--- src/rtl/mips_pkg.sv ---
// Shared MIPS definitions: opcode/funct fields, instruction encoders and the
// boot program that lives at the bottom of instruction memory.
package mips_pkg;

    localparam int unsigned DATA_W = 32;
    localparam logic [31:0] NOP    = 32'h0000_0000;

    localparam logic [5:0] OP_RTYPE = 6'h00;
    localparam logic [5:0] OP_ADDI  = 6'h08;
    localparam logic [5:0] OP_LW    = 6'h23;
    localparam logic [5:0] OP_SW    = 6'h2B;
    localparam logic [5:0] OP_BEQ   = 6'h04;
    localparam logic [5:0] OP_J     = 6'h02;
    localparam logic [5:0] FN_ADD   = 6'h20;
    localparam logic [5:0] FN_SUB   = 6'h22;

    localparam logic [4:0] R_ZERO = 5'd0;
    localparam logic [4:0] R_T0   = 5'd8;
    localparam logic [4:0] R_T1   = 5'd9;
    localparam logic [4:0] R_T2   = 5'd10;
    localparam logic [4:0] R_T3   = 5'd11;

    function automatic logic [31:0] enc_r(input logic [4:0] rs, input logic [4:0] rt,
                                          input logic [4:0] rd, input logic [5:0] funct);
        return {OP_RTYPE, rs, rt, rd, 5'd0, funct};
    endfunction

    function automatic logic [31:0] enc_i(input logic [5:0] op, input logic [4:0] rs,
                                          input logic [4:0] rt, input logic [15:0] imm);
        return {op, rs, rt, imm};
    endfunction

    function automatic logic [31:0] enc_j(input logic [5:0] op, input logic [25:0] target);
        return {op, target};
    endfunction

    localparam int unsigned BOOT_LEN = 8;

    localparam logic [31:0] BOOT_0 = enc_i(OP_ADDI, R_ZERO, R_T0, 16'd5);
    localparam logic [31:0] BOOT_1 = enc_i(OP_ADDI, R_ZERO, R_T1, 16'd10);
    localparam logic [31:0] BOOT_2 = enc_r(R_T0, R_T1, R_T2, FN_ADD);
    localparam logic [31:0] BOOT_3 = enc_i(OP_SW, R_ZERO, R_T2, 16'd0);
    localparam logic [31:0] BOOT_4 = enc_i(OP_LW, R_ZERO, R_T3, 16'd0);
    localparam logic [31:0] BOOT_5 = enc_i(OP_BEQ, R_T3, R_T2, 16'd1);
    localparam logic [31:0] BOOT_6 = enc_r(R_T0, R_T1, R_T2, FN_SUB);
    // Word target 7 = byte 0x1C: the halt loop jumps to itself.
    localparam logic [31:0] BOOT_7 = enc_j(OP_J, 26'd7);

endpackage

--- src/rtl/program_rom_table.sv ---
// Combinational byte-address -> instruction lookup; anything past the boot
// program or beyond DEPTH reads as NOP.
module program_rom_table
    import mips_pkg::*;
#(
    parameter int unsigned DEPTH  = 64,
    parameter int unsigned ADDR_W = 32
) (
    input  logic [ADDR_W-1:0]        addr,
    output logic [mips_pkg::DATA_W-1:0] data
);

    localparam int unsigned IDX_W = ADDR_W - 2;

    logic [IDX_W-1:0] idx;
    logic             unused_byte_offset;

    // Byte lanes within a word are irrelevant to a word-wide fetch.
    assign idx                = addr[ADDR_W-1:2];
    assign unused_byte_offset = ^addr[1:0];

    always_comb begin
        data = NOP;
        if (idx < IDX_W'(DEPTH) && idx < IDX_W'(BOOT_LEN)) begin
            case (idx[2:0])
                3'd0:    data = BOOT_0;
                3'd1:    data = BOOT_1;
                3'd2:    data = BOOT_2;
                3'd3:    data = BOOT_3;
                3'd4:    data = BOOT_4;
                3'd5:    data = BOOT_5;
                3'd6:    data = BOOT_6;
                default: data = BOOT_7;
            endcase
        end
    end

endmodule

--- src/rtl/program_memory.sv ---
// Fetch-stage instruction ROM: registered read of the word addressed by the
// PC, cleared to NOP by synchronous reset.
module program_memory
    import mips_pkg::*;
#(
    parameter int unsigned DEPTH  = 64,
    parameter int unsigned ADDR_W = 32,
    parameter int unsigned DATA_W = mips_pkg::DATA_W
) (
    input  logic              CLK,
    input  logic              RESET,
    input  logic [ADDR_W-1:0] ADDR,
    output logic [DATA_W-1:0] DATA
);

    logic [mips_pkg::DATA_W-1:0] rom_data;

    program_rom_table #(
        .DEPTH  (DEPTH),
        .ADDR_W (ADDR_W)
    ) u_table (
        .addr (ADDR),
        .data (rom_data)
    );

    always_ff @(posedge CLK) begin
        if (RESET) begin
            DATA <= DATA_W'(NOP);
        end else begin
            DATA <= DATA_W'(rom_data);
        end
    end

endmodule

--- config.mk ---
export PLATFORM = asap7
export DESIGN_NAME = program_memory
export DESIGN_NICKNAME = d
export VERILOG_FILES = /design/src/rtl/mips_pkg.sv /design/src/rtl/program_rom_table.sv /design/src/rtl/program_memory.sv
export SDC_FILE = /design/constraint.sdc
export NUM_CORES = 1
export LEC_CHECK = 0
export BUFFER_PORTS_ARGS = -buffer_cell BUFx2_ASAP7_75t_R
export CORE_MARGIN = 2
export CORE_UTILIZATION = 39
export CORNER = TC
export DETAILED_ROUTE_END_ITERATION = 10
export PLACE_DENSITY = 0.79
export SLEW_MARGIN = 20
export SYNTH_ARGS = -nofsm -noshare
export SYNTH_HDL_FRONTEND = slang
export SYNTH_SLANG_ARGS = --single-unit
--- constraint.sdc ---
# times in ps, capacitances in fF
create_clock -name CLK -period 240 [get_ports CLK]
set_input_delay 36 -clock CLK [delete_from_list [all_inputs] [get_ports CLK]]
set_output_delay 36 -clock CLK [all_outputs]
set_load 1 [all_outputs]
--- asap7_excerpts/config.mk ---
# From asap7/config.mk (excerpt)
# A value set with ?= is a default, which the design's own settings replace.
export DONT_USE_CELLS          = *x1p*_ASAP7* *xp*_ASAP7*
export DONT_USE_CELLS          += SDF* ICG*
export IO_PLACER_H             ?= M4
export IO_PLACER_V             ?= M5
export MIN_ROUTING_LAYER       ?= M2
export MIN_CLK_ROUTING_LAYER   ?= M4
export MAX_ROUTING_LAYER       ?= M7
--- asap7_excerpts/tech.lef ---
# From asap7/lef/asap7_tech_1x_201209.lef (excerpt)
LAYER M1
  TYPE ROUTING ;
  DIRECTION VERTICAL ;
  PITCH 0.036 ;
  WIDTH 0.018 ;
END M1
LAYER M2
  TYPE ROUTING ;
  DIRECTION HORIZONTAL ;
  WIDTH 0.018 ;
  PITCH 0.045 0.036 ;
END M2
LAYER M3
  TYPE ROUTING ;
  DIRECTION VERTICAL ;
  PITCH 0.036 ;
  WIDTH 0.018 ;
END M3
LAYER M4
  TYPE ROUTING ;
  DIRECTION HORIZONTAL ;
  PITCH 0.048 ;
  WIDTH 0.024 ;
END M4
LAYER M5
  TYPE ROUTING ;
  DIRECTION VERTICAL ;
  PITCH 0.048 ;
  WIDTH 0.024 ;
END M5
LAYER M6
  TYPE ROUTING ;
  DIRECTION HORIZONTAL ;
  PITCH 0.064 ;
  WIDTH 0.032 ;
END M6
LAYER M7
  TYPE ROUTING ;
  DIRECTION VERTICAL ;
  PITCH 0.064 ;
  WIDTH 0.032 ;
  TYPE ROUTING ;
  DIRECTION VERTICAL ;
END M7
# From asap7/lef/asap7sc7p5t_28_R_1x_220121a.lef (excerpt)
SITE asap7sc7p5t
  CLASS CORE ;
  SIZE 0.054 BY 0.270 ;
END asap7sc7p5t
--- asap7_excerpts/setRC.tcl ---
# From asap7/setRC.tcl (excerpt)
# Resistance in kohm and capacitance in fF, per um of wire. Final timing uses extracted values instead.
set_layer_rc -layer M2 -resistance 4.62311E-02 -capacitance 1.84542E-01
set_layer_rc -layer M3 -resistance 3.63251E-02 -capacitance 1.53955E-01
set_layer_rc -layer M4 -resistance 2.03083E-02 -capacitance 1.89434E-01
set_layer_rc -layer M5 -resistance 1.93005E-02 -capacitance 1.71593E-01
set_layer_rc -layer M6 -resistance 1.18619E-02 -capacitance 1.76146E-01
set_layer_rc -layer M7 -resistance 1.25311E-02 -capacitance 1.47030E-01
set_wire_rc -signal -resistance 3.23151E-02 -capacitance 1.73323E-01
set_wire_rc -clock -resistance 5.13971E-02 -capacitance 1.44549E-01
--- asap7_excerpts/cells.lib ---
/* Parts of the Liberty data used for synthesis and timing (excerpt, values as in the source).
   Cells: for some kinds of gate, the type with the most total area after synthesis. It also covers
   part of the worst setup path after layout. Some of that path's arcs have their delay table, in
   full. All files have the units and conditions of the first. Other cells, attributes and tables
   are omitted. */
/* asap7/lib/NLDM/asap7sc7p5t_INVBUF_RVT_TT_nldm_220122.lib.gz */
library (asap7sc7p5t_INVBUF_RVT_TT_nldm_211120) {
  delay_model : table_lookup;
  capacitive_load_unit (1,ff);
  leakage_power_unit : "1pW";
  time_unit : "1ps";
  voltage_unit : "1V";
  input_threshold_pct_fall : 50;
  input_threshold_pct_rise : 50;
  nom_temperature : 25;
  nom_voltage : 0.7;
  output_threshold_pct_fall : 50;
  output_threshold_pct_rise : 50;
  slew_lower_threshold_pct_fall : 10;
  slew_lower_threshold_pct_rise : 10;
  slew_upper_threshold_pct_fall : 90;
  slew_upper_threshold_pct_rise : 90;
  operating_conditions (PVT_0P7V_25C) {
    process : 1;
    temperature : 25;
    voltage : 0.7;
  }
  lu_table_template (delay_template_7x7_x1) {
    variable_1 : input_net_transition;
    variable_2 : total_output_net_capacitance;
  }
  cell (BUFx2_ASAP7_75t_R) {
    area : 0.0729;
    leakage_power () {
      value : 136.426;
    }
    pin (Y) {
      direction : output;
      function : "A";
    }
    pin (A) {
      direction : input;
      capacitance : 0.534279;
    }
  }
  cell (BUFx6f_ASAP7_75t_R) {
    area : 0.1458;
    pin (Y) {
      direction : output;
      function : "A";
      timing () {
        related_pin : "A";
        timing_sense : positive_unate;
        timing_type : combinational;
        cell_rise (delay_template_7x7_x1) {
          index_1 ("5, 10, 20, 40, 80, 160, 320");
          index_2 ("2.88, 5.76, 11.52, 23.04, 46.08, 92.16, 184.32");
          values ( \
            "14.6889, 17.1104, 21.3629, 29.3102, 44.8283, 75.684, 137.297", \
            "16.4199, 18.8364, 23.095, 31.0416, 46.5694, 77.4367, 139.047", \
            "19.7255, 22.1322, 26.3731, 34.3126, 49.7557, 80.5637, 142.182", \
            "24.7103, 27.1907, 31.4782, 39.4574, 54.9336, 85.8037, 147.427", \
            "31.5073, 34.1041, 38.4662, 46.4557, 61.9693, 92.7839, 154.335", \
            "40.4254, 43.3018, 47.886, 55.9021, 71.342, 102.21, 164.215", \
            "51.7087, 55.0676, 60.1395, 68.4044, 83.7605, 114.497, 176.085" \
          );
        }
      }
    }
    pin (A) {
      direction : input;
      capacitance : 1.20287;
    }
  }
  cell (INVx1_ASAP7_75t_R) {
    area : 0.04374;
    leakage_power () {
      value : 51.1588;
    }
    pin (Y) {
      direction : output;
      function : "!A";
    }
    pin (A) {
      direction : input;
      capacitance : 0.619928;
    }
  }
}
/* asap7/lib/NLDM/asap7sc7p5t_SEQ_RVT_TT_nldm_220123.lib */
library (asap7sc7p5t_SEQ_RVT_TT_nldm_220123) {
  cell (DFFHQNx1_ASAP7_75t_R) {
    area : 0.2916;
    leakage_power () {
      value : 229.737;
    }
    pin (QN) {
      direction : output;
      function : "IQN";
    }
    pin (CLK) {
      direction : input;
      capacitance : 0.474736;
    }
    pin (D) {
      direction : input;
      capacitance : 0.558822;
    }
    ff (IQN,IQNN) {
      clocked_on : "CLK";
      next_state : "!D";
    }
  }
}
/* asap7/lib/NLDM/asap7sc7p5t_SIMPLE_RVT_TT_nldm_211120.lib.gz */
library (asap7sc7p5t_SIMPLE_RVT_TT_nldm_211120) {
  lu_table_template (delay_template_7x7_x1) {
    variable_1 : input_net_transition;
    variable_2 : total_output_net_capacitance;
  }
  cell (AND2x2_ASAP7_75t_R) {
    area : 0.08748;
    leakage_power () {
      value : 149.786;
    }
    pin (Y) {
      direction : output;
      function : "(A * B)";
    }
    pin (A) {
      direction : input;
      capacitance : 0.483326;
    }
    pin (B) {
      direction : input;
      capacitance : 0.526322;
    }
  }
  cell (OR4x1_ASAP7_75t_R) {
    area : 0.10206;
    leakage_power () {
      value : 88.8269;
    }
    pin (Y) {
      direction : output;
      function : "(A) + (B) + (C) + (D)";
      timing () {
        related_pin : "D";
        timing_sense : positive_unate;
        timing_type : combinational;
        cell_fall (delay_template_7x7_x1) {
          index_1 ("5, 10, 20, 40, 80, 160, 320");
          index_2 ("0.72, 1.44, 2.88, 5.76, 11.52, 23.04, 46.08");
          values ( \
            "36.674, 40.7448, 47.3437, 58.3922, 78.1093, 115.792, 190.54", \
            "37.6846, 41.7428, 48.3407, 59.393, 79.099, 116.809, 191.546", \
            "39.549, 43.6281, 50.2253, 61.2706, 80.98, 118.685, 193.412", \
            "42.9612, 47.0284, 53.5922, 64.6341, 84.3385, 122.039, 196.768", \
            "47.8582, 52.0525, 58.8766, 70.0989, 89.9795, 127.712, 202.461", \
            "54.7942, 59.236, 66.3184, 77.8726, 98.0583, 136.125, 210.858", \
            "65.7483, 70.5089, 78.165, 90.1969, 110.737, 148.931, 224.166" \
          );
        }
      }
    }
    pin (A) {
      direction : input;
      capacitance : 0.596175;
    }
    pin (B) {
      direction : input;
      capacitance : 0.551855;
    }
    pin (C) {
      direction : input;
      capacitance : 0.547777;
    }
    pin (D) {
      direction : input;
      capacitance : 0.567232;
    }
  }
}
Word level (Yosys, flattened, before mapping). Cells that the tools add are included.

Reductions and logical operators: 3. Bitwise operators: 1. Equal/unequal tests: 6. Mux-type cells: 1. Magnitude comparators: 2.

Operators by type and width (count): $pmux 32 s7 (1); $lt 30x4->1 const B (1); $lt 30x7->1 const B (1); $eq 3x3->1 const B (3); $eq 3x2->1 const B (2); $eq 3x1->1 const B (1); $logic_not 3->1 (1); $reduce_or 2->1 (1); $logic_and 1x1->1 (1); $not 1->1 (1).

Logic and storage cells: 14. Output and inout port bits: 32. Bits in registers: 32. Bits of input ports: 34.

Logic depth before layout (Yosys ltp).
Depth in word-level cells: 4. Mapped depth: 5. Gate-level depth less buffers: 4.

Cells and area by module. From an unflattened synthesis, not the netlist that was laid out.

Cells, all modules: 163. Area, all modules: 19.552 um^2.

By module, submodules not included: program_memory (area an instance 14.099 um^2, instances 1, seq. area each 9.331 um^2, cells each 100); program_rom_table (area an instance 5.453 um^2, instances 1, seq. area each 0.000 um^2, cells each 63).

Worst setup path after synthesis. OpenSTA, ideal clock, no wires.

Kind: input port to flip-flop. Start point: input port ADDR[20]. End point: register DATA[3]. Path buffers: 1. Data required time: 220.9 ps. Arrival: 200.5 ps. Setup time: 19.1 ps. Stages: 5. Path slack: 20.3 ps. Cells stage by stage: OR4x1 OR5x1 NOR3x1 BUFx3 AND3x4.

Word-level cells in the longest chain between the ends: 4. Elaborated cells on any way between the ends: 5. Those cells by class: order compare (2); bitwise (1); reduce/logical (2).

RTL lines: start: declaration (RTL line program_memory.sv:12) `input logic [ADDR_W-1:0] ADDR,`; $lt 30x7->1 or $lt 30x4->1 (tied branches) (RTL line program_rom_table.sv:24) `if (idx < IDX_W'(DEPTH) && idx < IDX_W'(BOOT_LEN)) begin`; $logic_and 1x1->1 (*) (RTL line program_rom_table.sv:24); $not 1->1 (no line) (*); $reduce_or 2->1 (no line) (*); end signal: assignment (RTL line program_memory.sv:28) `DATA <= DATA_W'(NOP);`; end signal: assignment (RTL line program_memory.sv:30) `DATA <= DATA_W'(rom_data);`; end: declaration (RTL line program_memory.sv:13) `output logic [DATA_W-1:0] DATA`.

Mark *: on every way between the ends. The rest lies on a longest branch, timed or not. A chain may end at the register's enable or synchronous reset.

Final worst setup path.
Start point: input port ADDR[20]. End point: register DATA[29].

Same word-level chain as after synthesis.

Cells and area after synthesis, for the excerpt's cell types.
Instances and area: DFFHQNx1 (count 13, area of all instances 3.791 um^2); BUFx2 (count 22, area of all instances 1.604 um^2); INVx1 (count 17, area of all instances 0.744 um^2); AND2x2 (count 8, area of all instances 0.700 um^2); OR4x1 (count 5, area of all instances 0.510 um^2); other types (12) (count 25, area of all instances 2.581 um^2); all cells (count 90, area of all instances 9.929 um^2).

Slew, load and delay along the final worst setup path. With extracted wires. A load is pins plus wire; the timer also models wire resistance, so a delay can differ from the table's value at that load.

Kind: input port to flip-flop. Input arrival: 36.0 ps.

Arcs: BUFx2 (arc A to Y, edge in and out fall to fall, input wire delay 0.1 ps, input slew 0.3 ps, output load 0.60 fF, cell delay 15.1 ps, output arrival 51.2 ps); OR4x1 (arc D to Y, edge in and out fall to fall, input wire delay 0.0 ps, input slew 6.8 ps, output load 0.58 fF, cell delay 36.2 ps, output arrival 87.4 ps); OR5x1 (arc E to Y, edge in and out fall to fall, input wire delay 0.0 ps, input slew 12.7 ps, output load 1.95 fF, cell delay 54.1 ps, output arrival 141.6 ps); NOR3x1 (arc B to Y, edge in and out fall to rise, input wire delay 0.2 ps, input slew 25.8 ps, output load 1.21 fF, cell delay 18.4 ps, output arrival 160.1 ps); BUFx6f (arc A to Y, edge in and out rise to rise, input wire delay 0.0 ps, input slew 21.7 ps, output load 8.07 fF, cell delay 24.0 ps, output arrival 184.1 ps); OA211x2 (arc C to Y, edge in and out rise to rise, input wire delay 0.4 ps, input slew 16.9 ps, output load 0.62 fF, cell delay 27.2 ps, output arrival 211.8 ps).

Arrival: 211.8 ps. Data required time: 268.1 ps. Path slack: 56.3 ps.

==> results.md <==
- Worst setup path start: ADDR[20]
- Critical path data arrival time: about 210 ps
- Global router's overall resource usage: 0.0381
- Post-layout minimum cycle time: 184 ps
- Worst hold stages: 2
- Number of placement rows: 18
- I/O pin total: between 60 and 70
- Setup fix buffers added after clock tree synthesis: 0
- Die extent in x: 9.05 um
- Hold-fix buffers at CTS: 0
- Final routed DRC violation total: 0
- Final non-filler cell total: between 150 and 200
- Largest net degree at the start of global routing: 13
- Clock-pin slew on the worst setup and hold paths: 22 ps
- Fraction of registers with async set or reset after synthesis: 0
- Class of the tightest hold or removal check: in2reg
- VDD IR-drop max: about 3.3 mV
- Status: finished clean
- Share of Yosys cell area claimed by the top area cell type: 0.382
- Area of the die: about 82 sq um
- Static Leakage: 12.4 nW
- Normalized max-slew margin: 0.898
- Antenna diode count: 0
- Leading registers by flop count: DATA (13)
- CTS H-tree depth: 1
- Placed cells: 166
- Sum of negative setup slack: 0 ps
- Most frequent cells after synthesis: BUFx2, INVx1, DFFHQNx1
- Worst Path Class, Setup: in2reg
- Final weighted congestion of routability-driven global placement: 0.543
- Type of element capturing the critical path: flip-flop
- Final Max Slew Viols: 0
- Slowest cell on the critical path: OR5x1
- Final setup vio count: 0
- Storage cell area: about 3.8 sq um
- Largest fanout on the critical path: 12
- Sum of net half-perimeters after detailed placement: 244 um
- Fraction of layout cells with a size suffix above 1: 0.515
- Slew at the pin closest to its max-slew limit: 32.8 ps
- Cell types with the largest area share after synthesis: DFFHQNx1, BUFx2, INVx1
- Element type at the critical path start: input pin
- Register bank with the most flops: DATA
- Sequential element share of the synthesized area: 0.382
- First-pass GRT wire length: 375 um
- Effective utilization at floorplan: 0.411
- Origin of the worst min-delay path: ADDR[3]
- Count of warnings emitted by yosys: 1
- Placeable core region: around 24 sq um
- Vias in the first global route: between 700 and 800
- Required time of the critical path: 268 ps
- Port-buffer cells: between 40 and 50
- CP Cell Sequence: BUFx2, OR4x1, OR5x1, NOR3x1, BUFx6f, OA211x2
- Post-synthesis cell type with the largest combined area: DFFHQNx1
- Synth Flop Type: DFFHQNx1
- Detail-routed net length per standard cell: roughly 1.5 um
- Number of flip-flops under the largest register name: 13
- Top-count cell post-synth: BUFx2
- Buffer depth of the longest clock path: 2
- Power per Cell Area: 8430 nW/um^2
- Die Y-Extent: 9.05 um
- Syn Std Cell Area: 9.93 sq um
- Total area of multi-input combinational cells: 3.66 sq um
- Detailed-routing iteration count for the pre-antenna-repair pass: 3
- Nets: roughly 170
- Final Cycle Share: 0.766
- Number of vias per cell: approximately 4.5
- Area Overhead vs Synth: 39.6%
- Maximum achievable frequency: 5.44 GHz
- Slowest stage delay, CP: between 50 and 60 ps
- Number of storage elements in the synthesis netlist: 13
- Clock tree from TritonCTS: done
- Synthesized instance count: 90
- Starting DRC count in detailed routing: 28
- Number of clock sinks seen by CTS: 13
- Total of max-cap violations: 0
- Distinct cells, synth: 17
- Setup repair after global routing missed its margin: no
- Final routed wirelength across all metal layers: between 200 and 300 um
- Number of hold violations in the final report: 0
- Clock Tree Root: BUFx2
- Antenna Nets Post-Route: 0
- Number of clock buffers inserted by TritonCTS: 3
- Overall via count from detail_route: between 700 and 800
- Syn avg cell area: 0.110 sq um
- Gr ovfl total: 0
- Count of fill cells added during filler insertion: 126
- Post-cts repair resize count: 0
cell type report:
type	instances	area share
Clock buffer	4	0.0210
Tap cell	36	0.0757
Tie cell	14	0.0442
Sequential cell	13	0.273
Timing Repair Buffer	50	0.268
Inverter	17	0.0536
Multi-Input combinational cell	36	0.264
cells by family after synthesis:
kind of cell / Yosys count / share of synthesized area
compound gates: 8 / 0.0778
other cells: 1 / 0.00441
buf+inv: 40 / 0.245
simple gates: 28 / 0.291
flops: 13 / 0.382
metal layers:
metal	share of wire	wire length (um)	track usage	vias up
M1	-	-	-	337
M2	0.29	75	0.0509	327
M3	0.36	92	0.0643	75
M4	0.28	71	0.0631	28
M5	0.059	15	0.0151	0
M6	0	0	0	0
M7	0	0	0	-
report_power, final:
group	switching, mW	leakage, nW	internal, mW	total (mW)
clock network	0.0187	0.273	0.0169	0.0356
registers	0.0000000000632	2.84	0.0638	0.0638
logic	0.00794	9.30	0.00965	0.0176
total	0.0266	12.4	0.0903	0.117
path summary, 6_finish.rpt:
check | to | slack, ps
worst min-delay path | DATA[14] | 22
worst max-delay path | DATA[29] | 56
stage by stage:
step           hold slack, ps  power [mW]  cell area [sq um]   util  worst slack (ps)
6_report                 21.9       0.117               13.9  0.574              56.3
5_1_grt                  19.6       0.121               13.9  0.574              54.4
4_1_cts                  20.9       0.117               13.9  0.574              56.9
3_5_place_dp             68.1      0.0837               13.6  0.562              7.78
3_3_place_gp             67.1      0.0833               13.6  0.562              7.72
2_1_floorplan            64.2      0.0791               10.5      -              20.3
cells in the final DEF (no fill, tap or decap):
cell,netlist,final
AND2x2,8,8
AND3x1,4,4
AND3x4,2,2
AO21x1,4,4
BUFx2,22,53
BUFx6f,0,1
DFFHQNx1,13,13
INVx1,17,17
NOR2x1,2,2
NOR3x1,1,1
OA211x2,1,1
OA21x2,3,3
OR2x2,1,1
OR3x1,3,3
OR4x1,5,5
OR5x1,2,2
TIELOx1,1,14
worst max-delay path, delay by kind of cell:
kind	cells	cell delay [ps]
buf+inv	2	39
compound gates	1	27
simple gates	3	109
Note: power is estimated with default switching activity, not from simulation.
